==> config.mk <==
export PLATFORM = asap7
export DESIGN_NAME = poly_action_interpreter_flat
export DESIGN_NICKNAME = d
export VERILOG_FILES = /design/src/rtl/poly_action_if.sv /design/src/rtl/poly_action_interpreter.sv /design/src/flat_wrapper.sv
export SDC_FILE = /design/constraint.sdc
export NUM_CORES = 1
export LEC_CHECK = 0
export ABC_AREA = 1
export ABC_CLOCK_PERIOD_IN_PS = 621
export BUFFER_PORTS_ARGS = -buffer_cell BUFx4_ASAP7_75t_R
export CORE_MARGIN = 2.5
export CORE_UTILIZATION = 50
export CORNER = BC
export CTS_BUF_LIST = BUFx4_ASAP7_75t_R BUFx8_ASAP7_75t_R BUFx16f_ASAP7_75t_R
export DETAILED_ROUTE_END_ITERATION = 7
export PLACE_DENSITY_LB_ADDON = 0.1
export SYNTH_ARGS = -nofsm -noshare
export SYNTH_HDL_FRONTEND = slang
export SYNTH_SLANG_ARGS = --single-unit
==> constraint.sdc <==
# times in ps, capacitances in fF
create_clock -name clk -period 621 [get_ports clk]
set_input_delay 124.2 -clock clk [delete_from_list [all_inputs] [get_ports clk]]
set_output_delay 124.2 -clock clk [all_outputs]
set_load 1 [all_outputs]
==> src/rtl/poly_action_if.sv <==
// ---------------------------------------------------------------------------
// poly_action_if
// Bundles the strobes and results of the polyphonic action interpreter.
//   master : game/test side. Drives tick, key_trigger/key_data and
//            note_trigger/note_data; observes msg_*, scoring and enable.
//   slave  : interpreter side, the mirror image of master.
// Field layout:
//   key_data  [KEY_W] 1=press / 0=release, [KEY_W-1:0] key index
//   note_data [KEY_W+DUR_W-1:DUR_W] key, [DUR_W-1:0] duration in ticks
//   scoring   {bad, miss, late, early, good}, SCORE_W bits each, good in LSBs
// ---------------------------------------------------------------------------
interface poly_action_if #(
    parameter int CHANNELS = 4,
    parameter int KEY_W    = 6,
    parameter int DUR_W    = 12,
    parameter int SCORE_W  = 16
);
    localparam int CH_W = (CHANNELS > 1) ? $clog2(CHANNELS) : 1;

    logic                     tick;
    logic                     key_trigger;
    logic [KEY_W:0]           key_data;
    logic                     note_trigger;
    logic [KEY_W+DUR_W-1:0]   note_data;
    logic                     msg_valid;
    logic [2:0]               msg;
    logic [CH_W-1:0]          msg_chan;
    logic                     msg_multi;
    logic [5*SCORE_W-1:0]     scoring;
    logic                     enable;

    modport master (
        output tick, key_trigger, key_data, note_trigger, note_data,
        input  msg_valid, msg, msg_chan, msg_multi, scoring, enable
    );

    modport slave (
        input  tick, key_trigger, key_data, note_trigger, note_data,
        output msg_valid, msg, msg_chan, msg_multi, scoring, enable
    );
endinterface

==> src/rtl/poly_action_interpreter.sv <==
// ---------------------------------------------------------------------------
// poly_action_interpreter
// Tracks up to CHANNELS concurrent expected notes against the game tick and
// classifies key presses/releases. One registered message per cycle plus
// saturating per-category score counters.
// Ports:
//   clk    system clock
//   reset  asynchronous, active-low; clears all state
//   bus    poly_action_if.slave (strobes in, msg/scoring/enable out)
// ---------------------------------------------------------------------------
module poly_action_interpreter #(
    parameter int CHANNELS    = 4,
    parameter int KEY_W       = 6,
    parameter int DUR_W       = 12,
    parameter int SCORE_W     = 16,
    parameter int PRESS_WIN   = 10,
    parameter int RELEASE_WIN = 5
) (
    input  logic         clk,
    input  logic         reset,
    poly_action_if.slave bus
);
    localparam int CH_W = (CHANNELS > 1) ? $clog2(CHANNELS) : 1;
    localparam int EV_W = CH_W + 2;  // holds key + note + one tick event per channel
    // Timing comparisons are done one bit wider than DUR_W so dur+window cannot wrap.
    localparam logic [DUR_W:0] PRESS_LIM = (DUR_W+1)'(PRESS_WIN);
    localparam logic [DUR_W:0] REL_WIN   = (DUR_W+1)'(RELEASE_WIN);

    typedef enum logic [1:0] {ST_IDLE = 2'd0, ST_WAIT = 2'd1, ST_HELD = 2'd2} ch_state_e;
    typedef enum logic [2:0] {
        MSG_NONE = 3'd0, MSG_MISS = 3'd1, MSG_BAD_PRESS = 3'd2, MSG_GOOD_PRESS = 3'd3,
        MSG_EARLY_RELEASE = 3'd4, MSG_GOOD_RELEASE = 3'd5, MSG_LATE_RELEASE = 3'd6,
        MSG_DROPPED = 3'd7
    } msg_e;

    ch_state_e          state_q [CHANNELS], state_d [CHANNELS];
    logic [KEY_W-1:0]   key_q   [CHANNELS], key_d   [CHANNELS];
    logic [DUR_W-1:0]   dur_q   [CHANNELS], dur_d   [CHANNELS];
    logic [DUR_W-1:0]   cnt_q   [CHANNELS], cnt_d   [CHANNELS];

    logic               msg_valid_q, msg_valid_d;
    msg_e               msg_q, msg_d;
    logic [CH_W-1:0]    msg_chan_q, msg_chan_d;
    logic               msg_multi_q, msg_multi_d;
    logic               enable_q, enable_d;
    logic [SCORE_W-1:0] good_q, good_d, early_q, early_d, late_q, late_d;
    logic [SCORE_W-1:0] miss_q, miss_d, bad_q, bad_d;

    logic               key_is_press;
    logic [KEY_W-1:0]   key_idx, note_key;
    logic [DUR_W-1:0]   note_dur;

    assign key_is_press = bus.key_data[KEY_W];
    assign key_idx      = bus.key_data[KEY_W-1:0];
    assign note_key     = bus.note_data[KEY_W+DUR_W-1:DUR_W];
    assign note_dur     = bus.note_data[DUR_W-1:0];

    // Working signals of the combinational evaluation.
    logic               key_ev, note_ev, tick_found, note_dup, free_found;
    msg_e               key_code, tick_code;
    logic [CH_W-1:0]    key_chan, tick_chan, free_chan;
    logic [CHANNELS-1:0] key_hit;
    logic               good_add, early_add, bad_add;
    logic [EV_W-1:0]    miss_add, late_add, ev_n;

    function automatic logic [SCORE_W-1:0] sat_add(input logic [SCORE_W-1:0] a,
                                                   input logic [EV_W-1:0]    b);
        logic [SCORE_W:0] s;
        s = {1'b0, a} + (SCORE_W+1)'(b);
        return s[SCORE_W] ? '1 : s[SCORE_W-1:0];
    endfunction

    // NOTE: every variable gets a default at the top of the block so no path
    // leaves it unassigned -- otherwise a latch is inferred.
    always_comb begin
        state_d    = state_q;
        key_d      = key_q;
        dur_d      = dur_q;
        cnt_d      = cnt_q;
        key_ev     = 1'b0;
        key_code   = MSG_NONE;
        key_chan   = '0;
        key_hit    = '0;
        note_ev    = 1'b0;
        note_dup   = 1'b0;
        free_found = 1'b0;
        free_chan  = '0;
        tick_found = 1'b0;
        tick_code  = MSG_NONE;
        tick_chan  = '0;
        good_add   = 1'b0;
        early_add  = 1'b0;
        bad_add    = 1'b0;
        miss_add   = '0;
        late_add   = '0;

        // Key event, evaluated on pre-tick cnt. A press is bad unless a WAIT
        // channel of that key claims it; at most one channel holds a key.
        if (bus.key_trigger && key_is_press) begin
            key_ev   = 1'b1;
            key_code = MSG_BAD_PRESS;
            bad_add  = 1'b1;
        end
        for (int c = 0; c < CHANNELS; c++) begin
            if (bus.key_trigger && key_q[c] == key_idx) begin
                if (key_is_press && state_q[c] == ST_WAIT && {1'b0, cnt_q[c]} <= PRESS_LIM) begin
                    key_code   = MSG_GOOD_PRESS;
                    key_chan   = CH_W'(c);
                    key_hit[c] = 1'b1;
                    bad_add    = 1'b0;
                end else if (!key_is_press && state_q[c] == ST_HELD) begin
                    key_ev     = 1'b1;
                    key_chan   = CH_W'(c);
                    key_hit[c] = 1'b1;
                    if ({1'b0, cnt_q[c]} + REL_WIN < {1'b0, dur_q[c]}) begin
                        key_code  = MSG_EARLY_RELEASE;
                        early_add = 1'b1;
                    end else begin
                        key_code = MSG_GOOD_RELEASE;
                        good_add = 1'b1;
                    end
                end
            end
        end

        // Per-channel tick handling. A key event on the same channel wins
        // over its MISS/LATE tick; cnt still advances.
        for (int c = 0; c < CHANNELS; c++) begin
            if (key_hit[c]) begin
                state_d[c] = key_is_press ? ST_HELD : ST_IDLE;
            end
            if (bus.tick && state_q[c] != ST_IDLE) begin
                cnt_d[c] = (&cnt_q[c]) ? cnt_q[c] : cnt_q[c] + DUR_W'(1);
                if (!key_hit[c]) begin
                    if (state_q[c] == ST_WAIT && {1'b0, cnt_q[c]} == PRESS_LIM) begin
                        state_d[c] = ST_IDLE;
                        miss_add   = miss_add + EV_W'(1);
                        if (!tick_found) begin
                            tick_found = 1'b1;
                            tick_code  = MSG_MISS;
                            tick_chan  = CH_W'(c);
                        end
                    end else if (state_q[c] == ST_HELD &&
                                 {1'b0, cnt_q[c]} == {1'b0, dur_q[c]} + REL_WIN) begin
                        state_d[c] = ST_IDLE;
                        late_add   = late_add + EV_W'(1);
                        if (!tick_found) begin
                            tick_found = 1'b1;
                            tick_code  = MSG_LATE_RELEASE;
                            tick_chan  = CH_W'(c);
                        end
                    end
                end
            end
        end

        // Note allocation looks at pre-cycle states: a channel freed this
        // cycle is still busy, and its key still counts as active.
        if (bus.note_trigger) begin
            for (int c = CHANNELS - 1; c >= 0; c--) begin
                if (state_q[c] != ST_IDLE && key_q[c] == note_key) note_dup = 1'b1;
                if (state_q[c] == ST_IDLE) begin
                    free_found = 1'b1;
                    free_chan  = CH_W'(c);
                end
            end
            if (note_dup || !free_found) begin
                note_ev = 1'b1;
            end else begin
                state_d[free_chan] = ST_WAIT;
                key_d[free_chan]   = note_key;
                dur_d[free_chan]   = note_dur;
                cnt_d[free_chan]   = '0;
            end
        end

        ev_n        = EV_W'(key_ev) + EV_W'(note_ev) + miss_add + late_add;
        msg_valid_d = (ev_n != '0);
        msg_multi_d = (ev_n > EV_W'(1));
        msg_d       = MSG_NONE;
        msg_chan_d  = '0;
        if (key_ev) begin
            msg_d      = key_code;
            msg_chan_d = key_chan;
        end else if (note_ev) begin
            msg_d = MSG_DROPPED;
        end else if (tick_found) begin
            msg_d      = tick_code;
            msg_chan_d = tick_chan;
        end

        enable_d = 1'b0;
        for (int c = 0; c < CHANNELS; c++) begin
            if (state_d[c] != ST_IDLE) enable_d = 1'b1;
        end

        good_d  = sat_add(good_q,  EV_W'(good_add));
        early_d = sat_add(early_q, EV_W'(early_add));
        late_d  = sat_add(late_q,  late_add);
        miss_d  = sat_add(miss_q,  miss_add);
        bad_d   = sat_add(bad_q,   EV_W'(bad_add));
    end

    // NOTE: sequential state uses non-blocking assignments so every flop
    // samples the pre-edge value regardless of statement order.
    always_ff @(posedge clk or negedge reset) begin
        if (!reset) begin
            // NOTE: the channel arrays are small register files and are reset
            // explicitly so a reset mid-note discards every slot.
            for (int c = 0; c < CHANNELS; c++) begin
                state_q[c] <= ST_IDLE;
                key_q[c]   <= '0;
                dur_q[c]   <= '0;
                cnt_q[c]   <= '0;
            end
            msg_valid_q <= 1'b0;
            msg_q       <= MSG_NONE;
            msg_chan_q  <= '0;
            msg_multi_q <= 1'b0;
            enable_q    <= 1'b0;
            good_q      <= '0;
            early_q     <= '0;
            late_q      <= '0;
            miss_q      <= '0;
            bad_q       <= '0;
        end else begin
            state_q     <= state_d;
            key_q       <= key_d;
            dur_q       <= dur_d;
            cnt_q       <= cnt_d;
            msg_valid_q <= msg_valid_d;
            msg_q       <= msg_d;
            msg_chan_q  <= msg_chan_d;
            msg_multi_q <= msg_multi_d;
            enable_q    <= enable_d;
            good_q      <= good_d;
            early_q     <= early_d;
            late_q      <= late_d;
            miss_q      <= miss_d;
            bad_q       <= bad_d;
        end
    end

    assign bus.msg_valid = msg_valid_q;
    assign bus.msg       = msg_q;
    assign bus.msg_chan  = msg_chan_q;
    assign bus.msg_multi = msg_multi_q;
    assign bus.enable    = enable_q;
    assign bus.scoring   = {bad_q, miss_q, late_q, early_q, good_q};
endmodule

==> src/flat_wrapper.sv <==
// flat-port wrapper written by rule: the top's interface ports become plain ports
module poly_action_interpreter_flat 
#(
    parameter int CHANNELS    = 4,
    parameter int KEY_W       = 6,
    parameter int DUR_W       = 12,
    parameter int SCORE_W     = 16,
    parameter int PRESS_WIN   = 10,
    parameter int RELEASE_WIN = 5
)
  (clk, reset, bus_tick, bus_key_trigger, bus_key_data, bus_note_trigger, bus_note_data, bus_msg_valid, bus_msg, bus_msg_chan, bus_msg_multi, bus_scoring, bus_enable);
  poly_action_if #(.CHANNELS(CHANNELS), .KEY_W(KEY_W), .DUR_W(DUR_W), .SCORE_W(SCORE_W)) bus_i ();
  input  logic clk;
  input  logic reset;
  input wire logic [$bits(bus_i.tick)-1:0] bus_tick;
  input wire logic [$bits(bus_i.key_trigger)-1:0] bus_key_trigger;
  input wire logic [$bits(bus_i.key_data)-1:0] bus_key_data;
  input wire logic [$bits(bus_i.note_trigger)-1:0] bus_note_trigger;
  input wire logic [$bits(bus_i.note_data)-1:0] bus_note_data;
  output wire logic [$bits(bus_i.msg_valid)-1:0] bus_msg_valid;
  output wire logic [$bits(bus_i.msg)-1:0] bus_msg;
  output wire logic [$bits(bus_i.msg_chan)-1:0] bus_msg_chan;
  output wire logic [$bits(bus_i.msg_multi)-1:0] bus_msg_multi;
  output wire logic [$bits(bus_i.scoring)-1:0] bus_scoring;
  output wire logic [$bits(bus_i.enable)-1:0] bus_enable;
  assign bus_i.tick = bus_tick;
  assign bus_i.key_trigger = bus_key_trigger;
  assign bus_i.key_data = bus_key_data;
  assign bus_i.note_trigger = bus_note_trigger;
  assign bus_i.note_data = bus_note_data;
  assign bus_msg_valid = bus_i.msg_valid;
  assign bus_msg = bus_i.msg;
  assign bus_msg_chan = bus_i.msg_chan;
  assign bus_msg_multi = bus_i.msg_multi;
  assign bus_scoring = bus_i.scoring;
  assign bus_enable = bus_i.enable;
  poly_action_interpreter #(.CHANNELS(CHANNELS), .KEY_W(KEY_W), .DUR_W(DUR_W), .SCORE_W(SCORE_W), .PRESS_WIN(PRESS_WIN), .RELEASE_WIN(RELEASE_WIN)) u_core (.clk(clk), .reset(reset), .bus(bus_i));
endmodule
==> impl_metrics.py, run 1 <==
metrics = {
    "final_layout": {
        "area_growth_syn_to_layout_pct": 12.0,
        "nets": 2505,
        "layout-drive-gt1-share": 0.221,
        "nFillCells": 2899,
        "n_antenna_cell": 0,
        "multiInputGateArea_sq_um": 161,
        "register_area_sq_um": 81.9,
        "fin_util": 0.569,
    },
    "detailed_routing": {
        "routedWlPerCell_microns": 2.22,
        "viasPerCell": 7.12,
        "routed-via-count": 18800,
        "ant_nets": 0,
        "wirelength_m2_microns": 2450,
        "m4_length_microns": 501,
        "dr_wl_m3_microns": 2850,
        "dr.pass1.iters": 3,
        "drc_errors": 0,
        "drt-initial-drc-count": 369,
        "postRouteWirelength_microns": 5880,
    },
    "timing": {
        "setup_slack_ps": 24.2,
        "max_freq_ghz": 1.68,
        "finalClockSkew_ps": 8.03,
        "rsz0062_at_grt": "no",
        "min_period_ps": 597,
        "tightest_slew_ps": 270,
        "report.final.slew_viol_count": 0,
        "relSlewSlack": 0.155,
        "fin_crit_sh": 0.961,
        "final_hold_viol_count": 0,
        "setup_viol": 0,
    },
    "die": {
        "die_w_microns": 28.0,
        "ios": 118,
        "dieArea_sq_um": 784,
        "initial_utilization": 0.508,
        "core_area_sq_um": 521,
        "die_y_microns": 28.0,
        "num_rows": 84,
    },
    "critical_path": {
        "cp_data_arrival_time_ps": 643,
        "slowest_stage": "DFFASRHQNx1",
        "ff2ff_path_depth": 30,
        "crit_path_end_kind": "flip-flop",
        "r2r_slack_ps": 24,
        "cp.required_ps": 668,
        "path_class": "reg -> reg",
        "cp-start-kind": "flip-flop",
        "cp_max_fo": 5,
        "slowest_delay_ps": 45,
    },
    "synthesis": {
        "syn_area_per_cell_sq_um": 0.123,
        "yosys_most_used_dff": "DFFASRHQNx1",
        "synth.area.top_cells": "DFFASRHQNx1, NOR2x1, XOR2x2",
        "ys_async_sr_fraction": 1.00,
        "synth_top_cell_by_area": "DFFASRHQNx1",
        "ys_ff_latch": 216,
        "synthTopCellsByCount": "INVx1, NOR2x1, DFFASRHQNx1, NAND2x1, AO21x1",
        "ys_types": 47,
        "synth.most_common_cell": "INVx1",
        "synthCells": 2143,
        "synth.yosys.seq_area_share": 0.310,
        "netlist_area_sq_um": 264,
        "synth_top_area_share": 0.310,
        "ys_warn_count": 1,
    },
    "pwr": {
        "comb_power_share": 0.560,
        "p_leak_uw": 0.176,
        "p_int_uw": 1570,
        "net-switching-power_uw": 1230,
        "peakVddDrop_mv": 2.94,
        "power_density_nw_per_um2": 9460,
        "seqPwrFrac": 0.288,
        "p_sw_frac": 0.438,
        "clkPwrFrac": 0.152,
    },
    "clock_network": {
        "cts_buffers": 15,
        "cts_tree": "built",
        "cts_hold_buf": 0,
        "clk_latency_ps": 67,
        "cts.clk_slew.worst_paths_ps": 14,
        "cts.sinks": 216,
        "cts_root_buffer": "BUFx8",
        "cts.path.max_buffers": 3,
        "cts.htree.levels": 1,
    },
    "flow_run": {
        "maxCapViolCount": 0,
    },
    "global_route": {
        "overflow": 0,
        "grt.total_usage": 0.0884,
        "grt_pass1_wl_microns": 9160,
        "grt_max_degree": 116,
        "grt_pass1_vias": 16800,
    },
    "placement": {
        "port_buffers": 117,
        "gp_congestion": 0.595,
        "place_ws_ps": -15.4,
        "place_hpwl_microns": 4760,
    },
    "run_status": {
        "outcome": "finished, final reports clean",
    },
    "worst_hold_path": {
        "hp-class": "reg -> reg",
        "holdPathStages": 1,
    },
}
## worst max-delay path, delay by kind of cell, from the launching register on
kind | cells | cell delay, ps
compound gates | 1 | 10
fa+ha+maj | 3 | 75
buf+inv | 5 | 73
flops | 1 | 45
simple gates | 21 | 370
## layer usage
metal / global-route usage / vias up / share of wire
M2: 0.224 / 10600 / 0.42
M5: 0.00831 / 0 / 0.013
M6: 0 / 0 / 0
M7: 0 / - / 0
M4: 0.0164 / 61 / 0.085
M1: - / 7259 / -
M3: 0.177 / 925 / 0.48
## through the flow
| stage | hold WS [ps] | power [uW] | TNS [ps] | cells | area (sq um) |
|---|---|---|---|---|---|
| floorplan | 35.8 | 2200 | -19.8 | 2358 | 275 |
| global placement | 37.1 | 2370 | -10.6 | 2615 | 290 |
| detailed placement | 37.6 | 2380 | -54.1 | 2615 | 290 |
| CTS | 37.7 | 2810 | 0 | 2641 | 295 |
| global route | 38.7 | 2910 | 0 | 2644 | 296 |
| finish | 37.2 | 2800 | 0 | 2644 | 296 |
## sequential cells by signal, indices dropped and copies added (netlist names)
register	count
u_core.bad_q	16
u_core.bus.enable	1
u_core.dur_q	48
u_core.late_q	16
u_core.bus.msg_chan	2
u_core.cnt_q	48
u_core.key_q	24
u_core.bus.msg_valid	1
u_core.state_q	8
u_core.bus.msg	3
u_core.early_q	16
u_core.bus.msg_multi	1
u_core.good_q	16
u_core.miss_q	16
## layout make-up
cell class                      instances  share of cell area
Tie cell                              216              0.0319
Multi-Input combinational cell       1474               0.545
Clock buffer                           18              0.0163
Timing Repair Buffer                  154              0.0524
Clock inverter                          7             0.00276
Sequential cell                       216               0.277
Tap cell                              168              0.0165
Inverter                              391              0.0587
## placed cells by master, fill, tap and decap left out, types with 8 or more instances in the layout
master	netlist	layout
INVx1	383	381
NOR2x1	290	289
DFFASRHQNx1	216	216
TIEHIx1	1	216
NAND2x1	194	192
AO21x1	134	134
XOR2x2	123	123
AND3x1	129	118
BUFx4	0	118
OAI21x1	117	117
AND2x2	83	83
AOI21x1	70	70
NAND3x1	51	50
OA21x2	48	48
XNOR2x2	35	35
BUFx3	4	34
AND4x1	29	29
NOR3x1	27	27
OR4x1	14	14
AND5x1	14	14
NAND2x2	11	13
BUFx16f	0	13
OAI22x1	12	12
OA211x2	12	12
OR2x2	11	11
NOR2x2	7	8
## power groups by stage
stage	logic (uW)	registers [uW]	clock network, uW
finish	1570	808	426
CTS	1570	809	432
global placement	1550	818	0
detailed placement	1570	818	0
floorplan	1440	753	0
global route	1640	819	448
## path summary, 6_finish.rpt
| path | start | to |
|---|---|---|
| worst min register to register | u_core.good_q[15] | u_core.good_q[15] |
| min in group asynchronous | reset | u_core.bad_q[11] |
| worst min-delay path | u_core.good_q[15] | u_core.good_q[15] |
| worst max-delay path | u_core.dur_q[12] | u_core.late_q[13] |
| worst max register to register | u_core.dur_q[12] | u_core.late_q[13] |
| max in group asynchronous | reset | u_core.dur_q[16] |
## what timing repair did
action / in CTS / in global routing
setup buffers: 1 / 2
endpoints found under the setup margin: 1 / 3
resized for setup: 0 / 2
pin swaps: 1 / 1
## cell families (layout without fill, tap and decap cells)
| logic type | after synthesis | count (layout) | share of synthesized area |
|---|---|---|---|
| AO/OA/AOI/OAI | 427 | 427 | 0.177 |
| other | 1 | 216 | 0.000165 |
| flip-flops | 216 | 216 | 0.310 |
| adder cells (fa/ha/maj) | 10 | 10 | 0.00689 |
| XOR/XNOR | 159 | 159 | 0.0965 |
| buffers and inverters | 452 | 570 | 0.0838 |
| AND/OR/NAND/NOR | 878 | 878 | 0.326 |
No activity file was read; power rests on OpenSTA's default activity.
==> inputs of run 2 (changes only) <==
--- a/config.mk
+++ b/config.mk
@@ -5,7 +5,6 @@
 export SDC_FILE = /design/constraint.sdc
 export NUM_CORES = 1
 export LEC_CHECK = 0
-export ABC_AREA = 1
 export ABC_CLOCK_PERIOD_IN_PS = 621
 export BUFFER_PORTS_ARGS = -buffer_cell BUFx4_ASAP7_75t_R
 export CORE_MARGIN = 2.5
==> run 2 against run 1 <==
- global-route usage decreased by 0.085 points
- clock power fell by 4%
- highest routed layer unchanged
- critical path depth fell by 9
- clock-buffer cell count unchanged
==> impl_metrics.py, run 2 <==
metrics = {
    "critical_path": {
        "cp_max_fo": 5,
        "cp_common_cell": "OR3x1",
        "cp.required_ps": 679,
        "cp-start-kind": "primary input",
        "crit_path_end_kind": "flip-flop",
        "path_class": "in -> reg",
        "worstPathCellList": "BUFx4, XOR2x2, AND3x1, AND3x1, AND5x1, OR3x1, FAx1, AND2x2, XNOR2x2, INVx2, FAx1, FAx1, INVx1, OR3x1, OR3x1, OR3x1, OR3x1, OR3x2, BUFx3, OR4x1, OA21x2",
        "r2r_slack_ps": 70,
        "slowest_delay_ps": 60,
        "slowest_stage": "FAx1",
        "cp_data_arrival_time_ps": 614,
    },
    "clock_network": {
        "cts_tree": "built",
        "cts.htree.levels": 1,
        "cts-resized-gates": 0,
        "clk_latency_ps": 66,
        "cts.path.max_buffers": 3,
        "cts_root_buffer": "BUFx8",
        "cts_hold_buf": 0,
        "cts_buffers": 14,
        "cts_setup_buffers": 0,
        "cts.sinks": 216,
        "cts.clk_slew.worst_paths_ps": 13,
    },
    "final_layout": {
        "design_area_sq_um": 264,
        "nFillCells": 2515,
        "area_growth_syn_to_layout_pct": 10.9,
        "n_antenna_cell": 0,
        "nets": 2102,
        "reg_top3": "u_core.cnt_q (48), u_core.dur_q (48), u_core.key_q (24)",
        "layout-drive-gt1-share": 0.303,
        "fin_cells": 2233,
        "layout_common_cells": "DFFASRHQNx1, TIEHIx1, INVx1",
    },
    "detailed_routing": {
        "ant_nets": 0,
        "viasPerCell": 7.74,
        "routed-via-count": 17300,
        "drt-initial-drc-count": 413,
        "drc_errors": 0,
        "postRouteWirelength_microns": 5480,
        "routedWlPerCell_microns": 2.45,
        "dr.pass1.iters": 4,
    },
    "synthesis": {
        "synth.yosys.seq_area_share": 0.344,
        "ys_warn_count": 1,
        "synth_top_area_share": 0.344,
        "synthCells": 1796,
        "yosys_most_used_dff": "DFFASRHQNx1",
        "synthTopCellsByCount": "DFFASRHQNx1, INVx1, AO21x1, NAND2x1, XNOR2x2",
        "synth_top_cell_by_area": "DFFASRHQNx1",
        "synth.most_common_cell": "DFFASRHQNx1",
        "syn_area_per_cell_sq_um": 0.132,
        "ys_types": 50,
        "ys_async_sr_fraction": 1.00,
        "ys_ff_latch": 216,
        "netlist_area_sq_um": 238,
        "synth.area.top_cells": "DFFASRHQNx1, XNOR2x2, AO21x1",
    },
    "timing": {
        "final_hold_viol_count": 0,
        "report.final.slew_viol_count": 0,
        "tightest_slew_ps": 207,
        "setup_viol": 0,
        "fin_crit_sh": 0.897,
        "min_period_ps": 557,
        "setup_slack_ps": 64.2,
        "relSlewSlack": 0.352,
        "max_freq_ghz": 1.80,
        "rsz0062_at_grt": "no",
        "finalClockSkew_ps": 7.53,
    },
    "placement": {
        "placed_cell_area_sq_um": 259,
        "place_ws_ps": 6.03,
        "gp_congestion": 0.587,
        "place_hpwl_microns": 4230,
        "dp.cells": 2209,
        "port_buffers": 117,
    },
    "global_route": {
        "grt_pass1_wl_microns": 8430,
        "grt_max_degree": 89,
        "overflow": 0,
        "grt.total_usage": 0.0876,
        "grt_pass1_vias": 15200,
    },
    "die": {
        "die_y_microns": 26.8,
        "die_w_microns": 26.8,
        "ios": 118,
        "dieArea_sq_um": 719,
        "core_area_sq_um": 470,
        "initial_utilization": 0.506,
        "num_rows": 80,
    },
    "pwr": {
        "peakVddDrop_mv": 3.11,
        "p_leak_uw": 0.170,
        "power_density_nw_per_um2": 7980,
    },
    "flow_run": {
        "maxCapViolCount": 0,
    },
    "worst_hold_path": {
        "hp-class": "reg -> reg",
    },
    "run_status": {
        "outcome": "finished, final reports clean",
    },
}
[run 2: logic make-up after synthesis]
logic type                 after synthesis  share of synthesized area
DFF                                    216                      0.344
adders and majority gates               15                     0.0104
and+or+nand+nor                        702                      0.280
other                                    1                   0.000184
AOI/OAI and AO/OA                      395                      0.184
xor gates and xnor gates               165                      0.111
buffers and inverters                  302                     0.0705
[run 2: layout make-up]
| class | count | area [sq um] | share of cell area |
|---|---|---|---|
| flip-flops and latches | 216 | 81.9 | 0.310 |
| inverters | 199 | 8.72 | 0.0331 |
| repair buffers | 141 | 14.1 | 0.0534 |
| multi-input cells | 1277 | 140 | 0.530 |
| clock buffers | 18 | 4.75 | 0.0180 |
| well taps | 160 | 4.67 | 0.0177 |
| tie cells | 216 | 9.45 | 0.0358 |
| clock inverters | 6 | 0.408 | 0.00155 |
[run 2: path summary, 6_finish.rpt]
kind,start,end,cells after the start
max reg2reg,u_core.cnt_q[16],u_core.miss_q[14],20
min reg2reg,u_core.late_q[15],u_core.late_q[15],1
max in group asynchronous,reset,u_core.miss_q[2],2
min in group asynchronous,reset,u_core.early_q[12],1
min,u_core.late_q[15],u_core.late_q[15],1
max,bus_key_data[2],u_core.miss_q[14],21
[run 2: power by group]
group	internal (uW)	switching, uW
sequential	562	174
combinational	538	422
clock	216	193
[run 2: layer usage]
| metal | wire [microns] | vias to the layer above | track usage |
|---|---|---|---|
| M7 | 0 | - | 0 |
| M6 | 0 | 0 | 0 |
| M5 | 75 | 0 | 0.00992 |
| M4 | 573 | 72 | 0.0228 |
| M3 | 2670 | 968 | 0.176 |
| M2 | 2160 | 9736 | 0.215 |
| M1 | - | 6503 | - |
[run 2: stage by stage]
| step | utilization | total power [uW] | TNS [ps] | hold slack [ps] |
|---|---|---|---|---|
| 6_report | 0.561 | 2110 | 0 | 41.5 |
| 4_1_cts | 0.561 | 2110 | 0 | 40.9 |
| 3_3_place_gp | 0.550 | 1700 | 0 | 40.4 |
| 5_1_grt | 0.561 | 2180 | 0 | 42.4 |
| 2_1_floorplan | - | 1590 | -38.8 | 38.4 |
| 3_5_place_dp | 0.550 | 1700 | 0 | 40.7 |
[run 2: worst max-delay path, delay by kind of cell]
family,cells,cell delay (ps)
adders and majority gates,3,104
AOI/OAI and AO/OA,1,13
and+or+nand+nor,11,263
buffers and inverters,4,54
xor gates and xnor gates,2,52
